`src/rtl/riscv_pkg.sv`:
```
// Shared constants and types for the multicycle RISC-V control path:
// opcode classes, ALU command codes, branch funct3 codes and FSM states.
package riscv_pkg;

    localparam logic [6:0] OP_R      = 7'b0110011;
    localparam logic [6:0] OP_I      = 7'b0010011;
    localparam logic [6:0] OP_LOAD   = 7'b0000011;
    localparam logic [6:0] OP_STORE  = 7'b0100011;
    localparam logic [6:0] OP_BRANCH = 7'b1100011;

    localparam logic [3:0] ALU_ADD   = 4'b0000;
    localparam logic [3:0] ALU_SUB   = 4'b0001;
    localparam logic [3:0] ALU_FUNCT = 4'b0010;

    localparam logic [2:0] F3_BEQ = 3'b000;
    localparam logic [2:0] F3_BNE = 3'b001;
    localparam logic [2:0] F3_BLT = 3'b100;
    localparam logic [2:0] F3_BGE = 3'b101;

    typedef enum logic [2:0] {
        ST_FETCH,
        ST_DECODE,
        ST_EXECUTE,
        ST_WRITEBACK,
        ST_HALT
    } state_e;

    typedef enum logic [2:0] {
        CL_ILLEGAL,
        CL_R,
        CL_I,
        CL_LOAD,
        CL_STORE,
        CL_BRANCH
    } iclass_e;

    function automatic iclass_e classify(input logic [6:0] op);
        case (op)
            OP_R:      return CL_R;
            OP_I:      return CL_I;
            OP_LOAD:   return CL_LOAD;
            OP_STORE:  return CL_STORE;
            OP_BRANCH: return CL_BRANCH;
            default:   return CL_ILLEGAL;
        endcase
    endfunction

endpackage

```
`src/rtl/control_unit_if.sv`:
```
// Control-unit <-> datapath bundle. master = control unit, slave = datapath.
interface control_unit_if #(
    parameter int INSTRET_BITS = 32
);
    logic [6:0]              opcode;
    logic [2:0]              funct3;
    logic [3:0]              alu_flags;
    logic                    d_mem_we;
    logic                    rf_we;
    logic [3:0]              alu_cmd;
    logic                    alu_src;
    logic                    pc_src;
    logic                    rf_src;
    logic                    pc_en;
    logic                    illegal;
    logic [INSTRET_BITS-1:0] instret;

    modport master (
        input  opcode, funct3, alu_flags,
        output d_mem_we, rf_we, alu_cmd, alu_src, pc_src, rf_src, pc_en,
               illegal, instret
    );

    modport slave (
        output opcode, funct3, alu_flags,
        input  d_mem_we, rf_we, alu_cmd, alu_src, pc_src, rf_src, pc_en,
               illegal, instret
    );
endinterface

```
`src/rtl/control_unit_branch_eval.sv`:
```
// Branch condition evaluation: funct3 + ALU flags -> taken.
// Flags: [0] equal, [1] not_equal, [2] less (signed), [3] greater (signed).
module branch_eval
    import riscv_pkg::*;
(
    input  logic [2:0] funct3_i,
    input  logic [3:0] alu_flags_i,
    output logic       taken_o
);

    // Select the flag (or its complement) matching the branch kind.
    always_comb begin
        taken_o = 1'b0;
        case (funct3_i)
            F3_BEQ:  taken_o = alu_flags_i[0];
            F3_BNE:  taken_o = alu_flags_i[1];
            F3_BLT:  taken_o = alu_flags_i[2];
            F3_BGE:  taken_o = ~alu_flags_i[2];
            default: taken_o = 1'b0;
        endcase
    end

endmodule

```
`src/rtl/control_unit.sv`:
```
// Multicycle control unit: FETCH/DECODE/EXECUTE/WRITEBACK, one instruction
// per four clocks, plus a retired-instruction counter.
// Optional macro CTRL_ILLEGAL_TRAP_EN: illegal opcodes halt the FSM.
//
// state        | meaning
// ST_FETCH     | idle phase, all strobes low
// ST_DECODE    | opcode/funct3 latched at the end of this phase
// ST_EXECUTE   | alu_cmd/alu_src driven, branch taken sampled at end
// ST_WRITEBACK | write strobes, pc_en, pc_src; instret counts
// ST_HALT      | trap on illegal opcode (macro build only), wait for reset
module control_unit
    import riscv_pkg::*;
#(
    parameter int WORDSIZE     = 64,
    parameter int INSTRET_BITS = 32
) (
    input  logic            clk,
    input  logic            rst_n,
    control_unit_if.master  bus
);

    generate
        if (WORDSIZE < 1) begin : g_wordsize_check
            $error("WORDSIZE must be positive");
        end
    endgenerate

    state_e                  state_q, state_d;
    logic [6:0]              opcode_q, opcode_d;
    logic [2:0]              funct3_q, funct3_d;
    logic                    taken_q, taken_d;
    logic [INSTRET_BITS-1:0] instret_q, instret_d;
    logic                    br_taken;
    iclass_e                 cls;

    assign cls = classify(opcode_q);

    branch_eval u_branch_eval (
        .funct3_i    (funct3_q),
        .alu_flags_i (bus.alu_flags),
        .taken_o     (br_taken)
    );

    // State, latched instruction fields, taken flag and retire counter.
    always_ff @(posedge clk or negedge rst_n) begin
        if (!rst_n) begin
            state_q   <= ST_FETCH;
            opcode_q  <= 7'b0000000;
            funct3_q  <= 3'b000;
            taken_q   <= 1'b0;
            instret_q <= '0;
        end else begin
            state_q   <= state_d;
            opcode_q  <= opcode_d;
            funct3_q  <= funct3_d;
            taken_q   <= taken_d;
            instret_q <= instret_d;
        end
    end

    // Next-state logic and output decode from registered state only.
    always_comb begin
        state_d      = state_q;
        opcode_d     = opcode_q;
        funct3_d     = funct3_q;
        taken_d      = taken_q;
        instret_d    = instret_q;
        bus.d_mem_we = 1'b0;
        bus.rf_we    = 1'b0;
        bus.alu_cmd  = 4'b0000;
        bus.alu_src  = 1'b0;
        bus.pc_src   = 1'b0;
        bus.rf_src   = 1'b0;
        bus.pc_en    = 1'b0;
        bus.illegal  = 1'b0;

        if (state_q == ST_EXECUTE || state_q == ST_WRITEBACK) begin
            case (cls)
                CL_R:      bus.alu_cmd = ALU_FUNCT;
                CL_I:      begin bus.alu_cmd = ALU_FUNCT; bus.alu_src = 1'b1; end
                CL_LOAD:   begin bus.alu_cmd = ALU_ADD;   bus.alu_src = 1'b1; end
                CL_STORE:  begin bus.alu_cmd = ALU_ADD;   bus.alu_src = 1'b1; end
                CL_BRANCH: bus.alu_cmd = ALU_SUB;
                default:   bus.alu_cmd = 4'b0000;
            endcase
        end

        case (state_q)
            ST_FETCH:  state_d = ST_DECODE;
            ST_DECODE: begin
                state_d  = ST_EXECUTE;
                opcode_d = bus.opcode;
                funct3_d = bus.funct3;
            end
            ST_EXECUTE: begin
                state_d = ST_WRITEBACK;
                taken_d = (cls == CL_BRANCH) && br_taken;
            end
            ST_WRITEBACK: begin
                bus.rf_we    = (cls == CL_R) || (cls == CL_I) || (cls == CL_LOAD);
                bus.rf_src   = (cls == CL_LOAD);
                bus.d_mem_we = (cls == CL_STORE);
                bus.pc_src   = taken_q;
                bus.pc_en    = 1'b1;
                state_d      = ST_FETCH;
                instret_d    = instret_q + INSTRET_BITS'(1);
`ifdef CTRL_ILLEGAL_TRAP_EN
                if (cls == CL_ILLEGAL) begin
                    bus.illegal = 1'b1;
                    state_d     = ST_HALT;
                    instret_d   = instret_q;
                end
`endif
            end
`ifdef CTRL_ILLEGAL_TRAP_EN
            ST_HALT: begin
                bus.illegal = 1'b1;
                state_d     = ST_HALT;
            end
`endif
            default: state_d = ST_FETCH;
        endcase

        bus.instret = instret_q;
    end

endmodule

```
`src/flat_wrapper.sv`:
```
// flat-port wrapper written by rule: the top's interface ports become plain ports
module control_unit_flat import riscv_pkg::*;
#(
    parameter int WORDSIZE     = 64,
    parameter int INSTRET_BITS = 32
)
  (clk, rst_n, bus_opcode, bus_funct3, bus_alu_flags, bus_d_mem_we, bus_rf_we, bus_alu_cmd, bus_alu_src, bus_pc_src, bus_rf_src, bus_pc_en, bus_illegal, bus_instret);
  control_unit_if #(.INSTRET_BITS(INSTRET_BITS)) bus_i ();
  input  logic clk;
  input  logic rst_n;
  input wire logic [$bits(bus_i.opcode)-1:0] bus_opcode;
  input wire logic [$bits(bus_i.funct3)-1:0] bus_funct3;
  input wire logic [$bits(bus_i.alu_flags)-1:0] bus_alu_flags;
  output wire logic [$bits(bus_i.d_mem_we)-1:0] bus_d_mem_we;
  output wire logic [$bits(bus_i.rf_we)-1:0] bus_rf_we;
  output wire logic [$bits(bus_i.alu_cmd)-1:0] bus_alu_cmd;
  output wire logic [$bits(bus_i.alu_src)-1:0] bus_alu_src;
  output wire logic [$bits(bus_i.pc_src)-1:0] bus_pc_src;
  output wire logic [$bits(bus_i.rf_src)-1:0] bus_rf_src;
  output wire logic [$bits(bus_i.pc_en)-1:0] bus_pc_en;
  output wire logic [$bits(bus_i.illegal)-1:0] bus_illegal;
  output wire logic [$bits(bus_i.instret)-1:0] bus_instret;
  assign bus_i.opcode = bus_opcode;
  assign bus_i.funct3 = bus_funct3;
  assign bus_i.alu_flags = bus_alu_flags;
  assign bus_d_mem_we = bus_i.d_mem_we;
  assign bus_rf_we = bus_i.rf_we;
  assign bus_alu_cmd = bus_i.alu_cmd;
  assign bus_alu_src = bus_i.alu_src;
  assign bus_pc_src = bus_i.pc_src;
  assign bus_rf_src = bus_i.rf_src;
  assign bus_pc_en = bus_i.pc_en;
  assign bus_illegal = bus_i.illegal;
  assign bus_instret = bus_i.instret;
  control_unit #(.WORDSIZE(WORDSIZE), .INSTRET_BITS(INSTRET_BITS)) u_core (.clk(clk), .rst_n(rst_n), .bus(bus_i));
endmodule
```
`config.mk`:
```
export PLATFORM = asap7
export DESIGN_NAME = control_unit_flat
export DESIGN_NICKNAME = d
export VERILOG_FILES = /design/src/rtl/riscv_pkg.sv /design/src/rtl/control_unit_if.sv /design/src/rtl/control_unit_branch_eval.sv /design/src/rtl/control_unit.sv /design/src/flat_wrapper.sv
export SDC_FILE = /design/constraint.sdc
export NUM_CORES = 1
export LEC_CHECK = 0
export BUFFER_PORTS_ARGS = -buffer_cell BUFx4_ASAP7_75t_R
export CORE_ASPECT_RATIO = 1.4
export CORE_MARGIN = 1
export CORE_UTILIZATION = 45
export CORNER = TC
export DETAILED_ROUTE_END_ITERATION = 10
export PLACE_DENSITY = 0.73
export SYNTH_ARGS = -nofsm -noshare
export SYNTH_HDL_FRONTEND = slang
export SYNTH_SLANG_ARGS = --single-unit
```
`constraint.sdc`:
```
# times in ps, capacitances in fF
create_clock -name clk -period 441 [get_ports clk]
set_input_delay 22.05 -clock clk [delete_from_list [all_inputs] [get_ports clk]]
set_output_delay 22.05 -clock clk [all_outputs]
set_load 1 [all_outputs]
```
### After elaboration in Yosys (flattened, before gate mapping)

Cells that the tools add are included.

* bits in registers: 45
* memory bits (writable): 0
* input bits: 16
* output and inout bits: 43
* memory bits (read-only): 0
* memories kept: 0
* latch bits: 0

* mux-type cells: 12
* shift operators: 0
* add/sub/neg operators: 1
* equality and inequality tests: 16
* div/mod/pow operators: 0
* reductions and logical operators: 8
* bitwise operators: 1
* order comparisons: 0
* $mul: 0

Operators with widths (count)
* adder 32 x 1 -> 32 bit (second input constant): 1
* case mux 3 bit (5 select lines): 1
* equality test 7 x 6 -> 1 bit (second input constant): 2
* equality test 3 bit (second input constant): 4
* equality test 7 x 2 -> 1 bit (second input constant): 1
* equality test 7 x 5 -> 1 bit (second input constant): 1
* equality test 7 bit (second input constant): 1
* two-way mux 1 bit: 7
* equality test 3 x 1 -> 1 bit (second input constant): 2
* equality test 3 x 2 -> 1 bit (second input constant): 2
* zero test 3 bit: 2
* case mux 2 bit (3 select lines): 1
* equality test 2 bit (second input constant): 2
* two-way mux 4 bit: 1
* case mux 1 bit (4 select lines): 1
* case mux 2 bit (2 select lines): 1
* logical OR 1 bit: 3
* OR reduction 3 bit: 1
* equality test 2 x 1 -> 1 bit (second input constant): 1
* OR reduction 2 bit: 1
* logical AND 1 bit: 1
* inverter 1 bit: 1

### Longest topological paths before layout

Gate-level depths: netlist of run 1.

* depth after elaboration: 6
* mapped depth: 7

### Cells and area by module

Synthesis of run 1 repeated with hierarchy kept, for this count alone.

* cell total of the unflattened synthesis: 224
* area, all modules: 32.718 um^2

Modules (own cells, without submodules)
* control_unit: cells an instance 218, area an instance 32.047 um^2, times used 1
* branch_eval: cells an instance 6, area an instance 0.671 um^2, times used 1

### Worst setup path after synthesis of run 1

OpenSTA, ideal clock, no wires.

* path kind: register to register
* from: reg u_core.state_q[0]
* to: reg u_core.instret_q[23], in the netlist u_core.bus.instret[23]
* data required time: 415.3 ps
* arrival: 320.8 ps
* buffers on the path: 2
* stages on the path, launching flop included: 8
* slack: 94.5 ps
* cell sequence: DFFASRHQNx1 BUFx3 OR4x1 OR4x1 BUFx6f OR4x2 OR4x1 AOI21x1

* word-level cells in the longest chain between the ends: 1

RTL lines
* start, declared: RTL line control_unit.sv:28 `state_e state_q, state_d;`
* start signal, assigned: RTL line control_unit.sv:53 `state_q <= state_d;`
* equality test 2 bit: RTL line control_unit.sv:88 `case (state_q)`
* end signal, assigned: RTL line control_unit.sv:57 `instret_q <= instret_d;`
* end, declared: RTL line control_unit.sv:32 `logic [INSTRET_BITS-1:0] instret_q, instret_d;`

Every way passes these cells.
A chain may end at the register's enable or synchronous reset.

### Final worst setup path of run 1

* from: reg u_core.instret_q[0], in the netlist u_core.bus.instret[0]
* to: reg u_core.instret_q[31], in the netlist u_core.bus.instret[31]

* word-level cells in the longest chain between the ends: 1

RTL lines
* adder 32 x 1 -> 32 bit: RTL line control_unit.sv:106 `instret_d = instret_q + INSTRET_BITS'(1);`

Every way passes these cells.

==> out/results.ini, run 1 <==
[synth]
ys_ff_latch=45
synth_top_cell_by_area=DFFASRHQNx1
avgSynthCellArea_um2=0.149
synth_cell_types=30
seq_area_frac_synth_pct=53.2
synth_area_leaders=DFFASRHQNx1 (53%), XNOR2x2 (7.5%), INVx1 (6.1%), NOR2x1 (5.2%), OR3x1 (5.2%)
yosys.area.top_type_share_pct=53.2
netlist_area_um2=32.1
yosys_warnings=1
synthCells=215

[layout]
instances_no_fill=401
nets=344
final_common_cell=BUFx4
nFillCells=408
drive_gt1_share_pct=33.4
layout_common_cells=BUFx4 (54), INVx1 (45), DFFASRHQNx1 (45), TIEHIx1 (45)
antenna_cells=0
syn_to_final_growth_pct=33.1
final_area_um2=42.7

[route]
dr.first_iter.drc_count=27
vias=2159
drc=0
drt_first_pass_iters=3
totalWireLength_um=526
wl_per_cell_um=1.31
routed_via_density=5.38
ant_nets=0

[cts]
cts_tree=built
clkSinkCount=45
clock_latency_ps=55
clk_pin_slew_ps=40
cts_made_buffers=5
ctsRootBufferMaster=BUFx2
ctsResizeCount=0
htreeDepth=2
clockBufferDepth=2

[critical_path]
crit_type=reg -> reg
worstPathArrival_ps=417
critPathCaptureType=register
rr_startpoint=u_core.bus.instret[0]$_DFFE_PN0P_
crit_required_ps=485
cp-startpoint=u_core.bus.instret[0]$_DFFE_PN0P_
worst_setup_path_start_kind=register
critPathMaxFanout=11

[global_route]
overflow=0
grt_pass1_wl_um=921
grt_max_degree=46
grt_usage_pct=6.33
grt_pass1_vias=2112

[sta]
max_freq_mhz=2680
rsz0062_at_grt=false
finClkSkew_ps=5.76
slew_headroom_pct=37.2
setup_tns_ps=0
finalMaxSlewViolations=0
setup_viol=0
tightestPinTransition_ps=201
layout_setup_ws_ps=68.3
min_period_ps=373
layout_worst_path_cycle_share_pct=84.5
hold_viol_final=0

[power_and_ir_drop]
power.internal_mw=0.103
p_sw_mw=0.0457
p_leak_nw=35.2
power.share.switching_pct=30.7
p_per_area_nw_per_um2=3490
pwr-share-seq_pct=51.2
power.total_mw=0.149
power_frac_clock_pct=39.7
comb_power_share_pct=9.1
irDropWorstVdd_uv=1370

[place]
dpl.hpwl_um=410
postPlaceCellArea_um2=41.1
dp.cells=381
io_buffers=54
routabilityCongestion=0.544
pre_cts_ws_ps=71.8

[floorplanning]
dieWidth_um=9.14
dieArea_um2=110
core-area_um2=68.8
rows=36
die_h_um=12.0
start_util_pct=46.6
boundaryPins=59

[hold_path]
hold_path.startpoint=bus_funct3[2]
min_path_type=in -> reg

[flow_run]
maxCapViolations=0

[status]
status=complete, no violations

critical path, cell delays in order (launching register included):
cell and delay, ps:
DFFASRHQNx1 78, OR4x1 61, OR4x1 78, OR3x1 65
OR4x1 46, XNOR2x2 30
kinds of logic after synthesis:
| group | Yosys count | share of synthesized area, % |
|---|---|---|
| AOI/OAI and AO/OA | 32 | 10.6 |
| xor gates and xnor gates | 17 | 8.55 |
| buffers and inverters | 53 | 8.45 |
| DFF | 45 | 53.2 |
| other | 2 | 0.273 |
| and+or+nand+nor | 66 | 19.0 |
through the flow:
stage / hold slack [ps] / util, %
2_1_floorplan: 0.887 / -
3_3_place_gp: 46.5 / 59.8
3_5_place_dp: 46.1 / 59.8
4_1_cts: 3.03 / 62.0
5_1_grt: 0.262 / 62.1
6_report: 5.21 / 62.1
Yosys cell counts, drive strengths merged:
cell       number
OR5             1
AO32            1
OR4            10
AO21           11
NAND2           3
AND3            3
OA211           1
AND5            1
TIEHI           1
BUF             8
AOI211          1
OR3            19
AND4            1
OR2             1
XOR2            1
INV            45
TIELO           1
XNOR2          16
AND2            7
NOR2           19
OAI21           5
OA21            7
OA22            1
NOR3            1
DFFASRHQN      45
AOI21           5
state kept, by name, summed over array words and instances (netlist names):
name                flops
u_core.bus.instret     32
u_core.opcode_q         7
u_core.funct3_q         3
u_core.state_q          2
u_core.taken_q          1
power by group through the flow:
stage	sequential (mW)	clock [mW]	combinational [mW]
after floorplan	0.0788	0	0.00622
after global placement	0.0790	0	0.0117
after detailed placement	0.0790	0	0.0117
after CTS	0.0762	0.0608	0.0134
after global routing	0.0763	0.0644	0.0146
final	0.0762	0.0591	0.0136
path summary, 6_finish.rpt:
kind,depth (start not counted),slack (ps),to
worst max register to register,5,68,u_core.bus.instret[31]$_DFFE_PN0P_
worst min-delay path,3,5,u_core.funct3_q[2]$_DFFE_PN0P_
max in group asynchronous,3,363,u_core.bus.instret[24]$_DFFE_PN0P_
worst min register to register,1,61,u_core.bus.instret[19]$_DFFE_PN0P_
worst max-delay path,5,68,u_core.bus.instret[31]$_DFFE_PN0P_
min in group asynchronous,3,34,u_core.opcode_q[1]$_DFFE_PN0P_
repair_timing:
action                                 CTS  global route
setup buffers                            0             0
hold buffers                            11             1
endpoints found under the hold margin   54             1
cell type report:
cell class / instances / area, um^2 / area share (%)
inverters: 45 / 1.97 / 4.61
clock inverters: 1 / 0.0729 / 0.171
tie cells: 48 / 2.10 / 4.92
flip-flops and latches: 45 / 17.1 / 40.0
well taps: 72 / 2.10 / 4.92
multi-input cells: 115 / 12.2 / 28.6
repair buffers: 68 / 6.56 / 15.4
clock buffers: 7 / 0.612 / 1.43
layer usage:
layer	GRT usage, %	vias to the layer above	routed length (um)
M1	-	853	-
M2	13.9	1158	201
M3	11.9	117	252
M4	2.22	31	42
M5	3.30	0	31
M6	0	0	0
M7	0	-	0
Power figures use the tool's default switching activity.
==> run 2, diff against run 1 <==
==> constraint.sdc (replaced) <==
# times in ps, capacitances in fF
create_clock -name clk -period 352 [get_ports clk]
set_input_delay 17.6 -clock clk [delete_from_list [all_inputs] [get_ports clk]]
set_output_delay 17.6 -clock clk [all_outputs]
set_load 1 [all_outputs]
==> run 2 against run 1 <==
  * Total power is 32% higher
  * Register-to-register slack worse by 45 ps
  * Worst setup slack worse by 45 ps
  * Largest cell class unchanged
  * Critical path type unchanged
  * First-iteration DRC count is 44% lower
==> out/results.ini, run 2 (synthesis gave the netlist of run 1 again) <==
[cts]
ctsResizeCount=0  ; unchanged
clock_latency_ps=58  ; was 55 ps
cts_tree=built  ; unchanged
clkSinkCount=45  ; unchanged
cts_setup_buffers=0  ; unchanged
ctsRootBufferMaster=BUFx2  ; unchanged
cts_made_buffers=5  ; unchanged
clk_pin_slew_ps=46  ; was 40 ps
htreeDepth=2  ; unchanged
ctsHoldBuffers=20  ; was 11
clockBufferDepth=2  ; unchanged

[power_and_ir_drop]
p_per_area_nw_per_um2=4460  ; was 3490 nW/um^2
power.internal_mw=0.132  ; was 0.103 mW
pwr-share-seq_pct=48.5  ; was 51.2%
p_sw_mw=0.0644  ; was 0.0457 mW
comb_power_share_pct=9.4  ; was 9.1%
irDropWorstVdd_uv=1480  ; was 1370 uV
p_leak_nw=37.8  ; was 35.2 nW
power_frac_clock_pct=42.1  ; was 39.7%
power.share.switching_pct=32.8  ; was 30.7%

[route]
drt_first_pass_iters=2  ; was 3
wl_per_cell_um=1.29  ; was 1.31 um
drc=0  ; unchanged
routed_via_density=5.39  ; was 5.38
totalWireLength_um=539  ; was 526 um
dr.first_iter.drc_count=15  ; was 27
ant_nets=0  ; unchanged
vias=2253  ; was 2159

[floorplanning]
core-area_um2=68.8  ; unchanged
dieArea_um2=110  ; unchanged
start_util_pct=46.6  ; unchanged
dieWidth_um=9.14  ; unchanged
boundaryPins=59  ; unchanged
die_h_um=12.0  ; unchanged
rows=36  ; unchanged

[critical_path]
crit_required_ps=395  ; was 485 ps
worst_setup_path_start_kind=register  ; unchanged
cp-startpoint=u_core.state_q[1]$_DFF_PN0_  ; was u_core.bus.instret[0]$_DFFE_PN0P_
critPathCaptureType=register  ; unchanged
path_buf_inv=1  ; was 0
cp_top_family=simple AND/OR/NAND/NOR gates  ; unchanged
r2r_slack_ps=23  ; was 68 ps
cp_slowest_stage_delay_ps=70  ; was 78 ps
worstPathArrival_ps=372  ; was 417 ps
rr_startpoint=u_core.state_q[1]$_DFF_PN0_  ; was u_core.bus.instret[0]$_DFFE_PN0P_
timing.rr.end=u_core.bus.instret[16]$_DFFE_PN0P_  ; was u_core.bus.instret[31]$_DFFE_PN0P_
crit_end=u_core.bus.instret[16]$_DFFE_PN0P_  ; was u_core.bus.instret[31]$_DFFE_PN0P_
crit_type=reg -> reg  ; unchanged
cpMaxStageDelayCell=DFFASRHQNx1  ; unchanged
r2r_cells=6  ; was 5
critPathMaxFanout=7  ; was 11
cp_num_cells=6  ; was 5
path_cells=OR4x1 -> OR4x1 -> BUFx3 -> OR3x1 -> OR3x1 -> XNOR2x2  ; was OR4x1 -> OR4x1 -> OR3x1 -> OR4x1 -> XNOR2x2

[sta]
rsz0062_at_grt=false  ; unchanged
hold_ws_ps=4.88  ; was 5.21 ps
max_freq_mhz=3040  ; was 2680 MHz
slew_headroom_pct=37.0  ; was 37.2%
finalMaxSlewViolations=0  ; unchanged
setup_tns_ps=0  ; unchanged
finClkSkew_ps=7.00  ; was 5.76 ps
hold_viol_final=0  ; unchanged
min_period_ps=329  ; was 373 ps
layout_worst_path_cycle_share_pct=93.4  ; was 84.5%
setup_viol=0  ; unchanged
tightestPinTransition_ps=202  ; was 201 ps

[layout]
final_area_um2=44.1  ; was 42.7 um^2
nets=361  ; was 344
syn_to_final_growth_pct=37.6  ; was 33.1%
layout_common_cells=BUFx4 (54), INVx1 (45), DFFASRHQNx1 (45), TIEHIx1 (45), BUFx2 (25)  ; was BUFx4 (54), INVx1 (45), DFFASRHQNx1 (45), TIEHIx1 (45)
drive_gt1_share_pct=36.7  ; was 33.4%
final_common_cell=BUFx4  ; unchanged
instances_no_fill=418  ; was 401
antenna_cells=0  ; unchanged
largest_reg_flops=32  ; unchanged

[place]
io_buffers=54  ; unchanged
postPlaceCellArea_um2=41.9  ; was 41.1 um^2
dp.cells=390  ; was 381
routabilityCongestion=0.547  ; was 0.544
dpl.hpwl_um=417  ; was 410 um

[global_route]
grt_max_degree=46  ; unchanged
grt_pass1_wl_um=937  ; was 921 um
grt_usage_pct=6.39  ; was 6.33%
overflow=0  ; unchanged
grt_pass1_vias=2195  ; was 2112

[flow_run]
maxCapViolations=0  ; unchanged

[status]
status=complete, no violations  ; unchanged

[hold_path]
min_path_type=in -> reg  ; unchanged

## run 2: cell type report
class                   instances  area, um^2
fillers                       377        24.6
multi-input cells             115        12.2
clock inverters                 2       0.204
flip-flops and latches         45        17.1
inverters                      45        1.97
repair buffers                 85        7.93
tie cells                      48        2.10
well taps                      72        2.10
clock buffers                   6       0.569
## run 2: through the flow
| stage | setup WS (ps) | utilization (%) | total power [mW] |
|---|---|---|---|
| floorplan | 5.53 | - | 0.107 |
| global placement | 34.1 | 61.0 | 0.114 |
| detailed placement | 32.5 | 61.0 | 0.114 |
| CTS | 22.7 | 64.2 | 0.198 |
| global route | 14.1 | 64.2 | 0.203 |
| finish | 23.3 | 64.2 | 0.197 |
## run 2: worst min-delay path by stage
stage / to / depth (start not counted) / from / slack, ps
4_1_cts: u_core.opcode_q[0]$_DFFE_PN0P_ / 3 / bus_opcode[0] / 3
6_report: u_core.opcode_q[0]$_DFFE_PN0P_ / 3 / bus_opcode[0] / 5
3_3_place_gp: u_core.taken_q$_DFFE_PN0P_ / 1 / rst_n / 41
3_5_place_dp: u_core.funct3_q[2]$_DFFE_PN0P_ / 1 / rst_n / 41
2_1_floorplan: u_core.bus.instret[0]$_DFFE_PN0P_ / 0 / rst_n / -4
5_1_grt: u_core.opcode_q[0]$_DFFE_PN0P_ / 3 / bus_opcode[0] / 3
## run 2: power groups by stage
stage | registers [mW] | logic [mW] | clock network (mW)
after floorplan | 0.0988 | 0.00779 | 0
after global placement | 0.0990 | 0.0146 | 0
after detailed placement | 0.0990 | 0.0147 | 0
after CTS | 0.0954 | 0.0184 | 0.0843
after global routing | 0.0955 | 0.0198 | 0.0878
final | 0.0954 | 0.0185 | 0.0829
## run 2: layer usage
metal	global-route usage, %	vias up	wire length, um
M7	0	-	0
M1	-	887	-
M6	0	0	0
M5	2.78	0	27
M2	13.9	1220	207
M3	12.5	114	263
M4	2.18	32	41
## run 2: worst register-to-register path: stages (launching register included)
cell	delay (ps)
DFFASRHQNx1	70
OR4x1	46
OR4x1	55
BUFx3	35
OR3x1	42
OR3x1	37
XNOR2x2	30
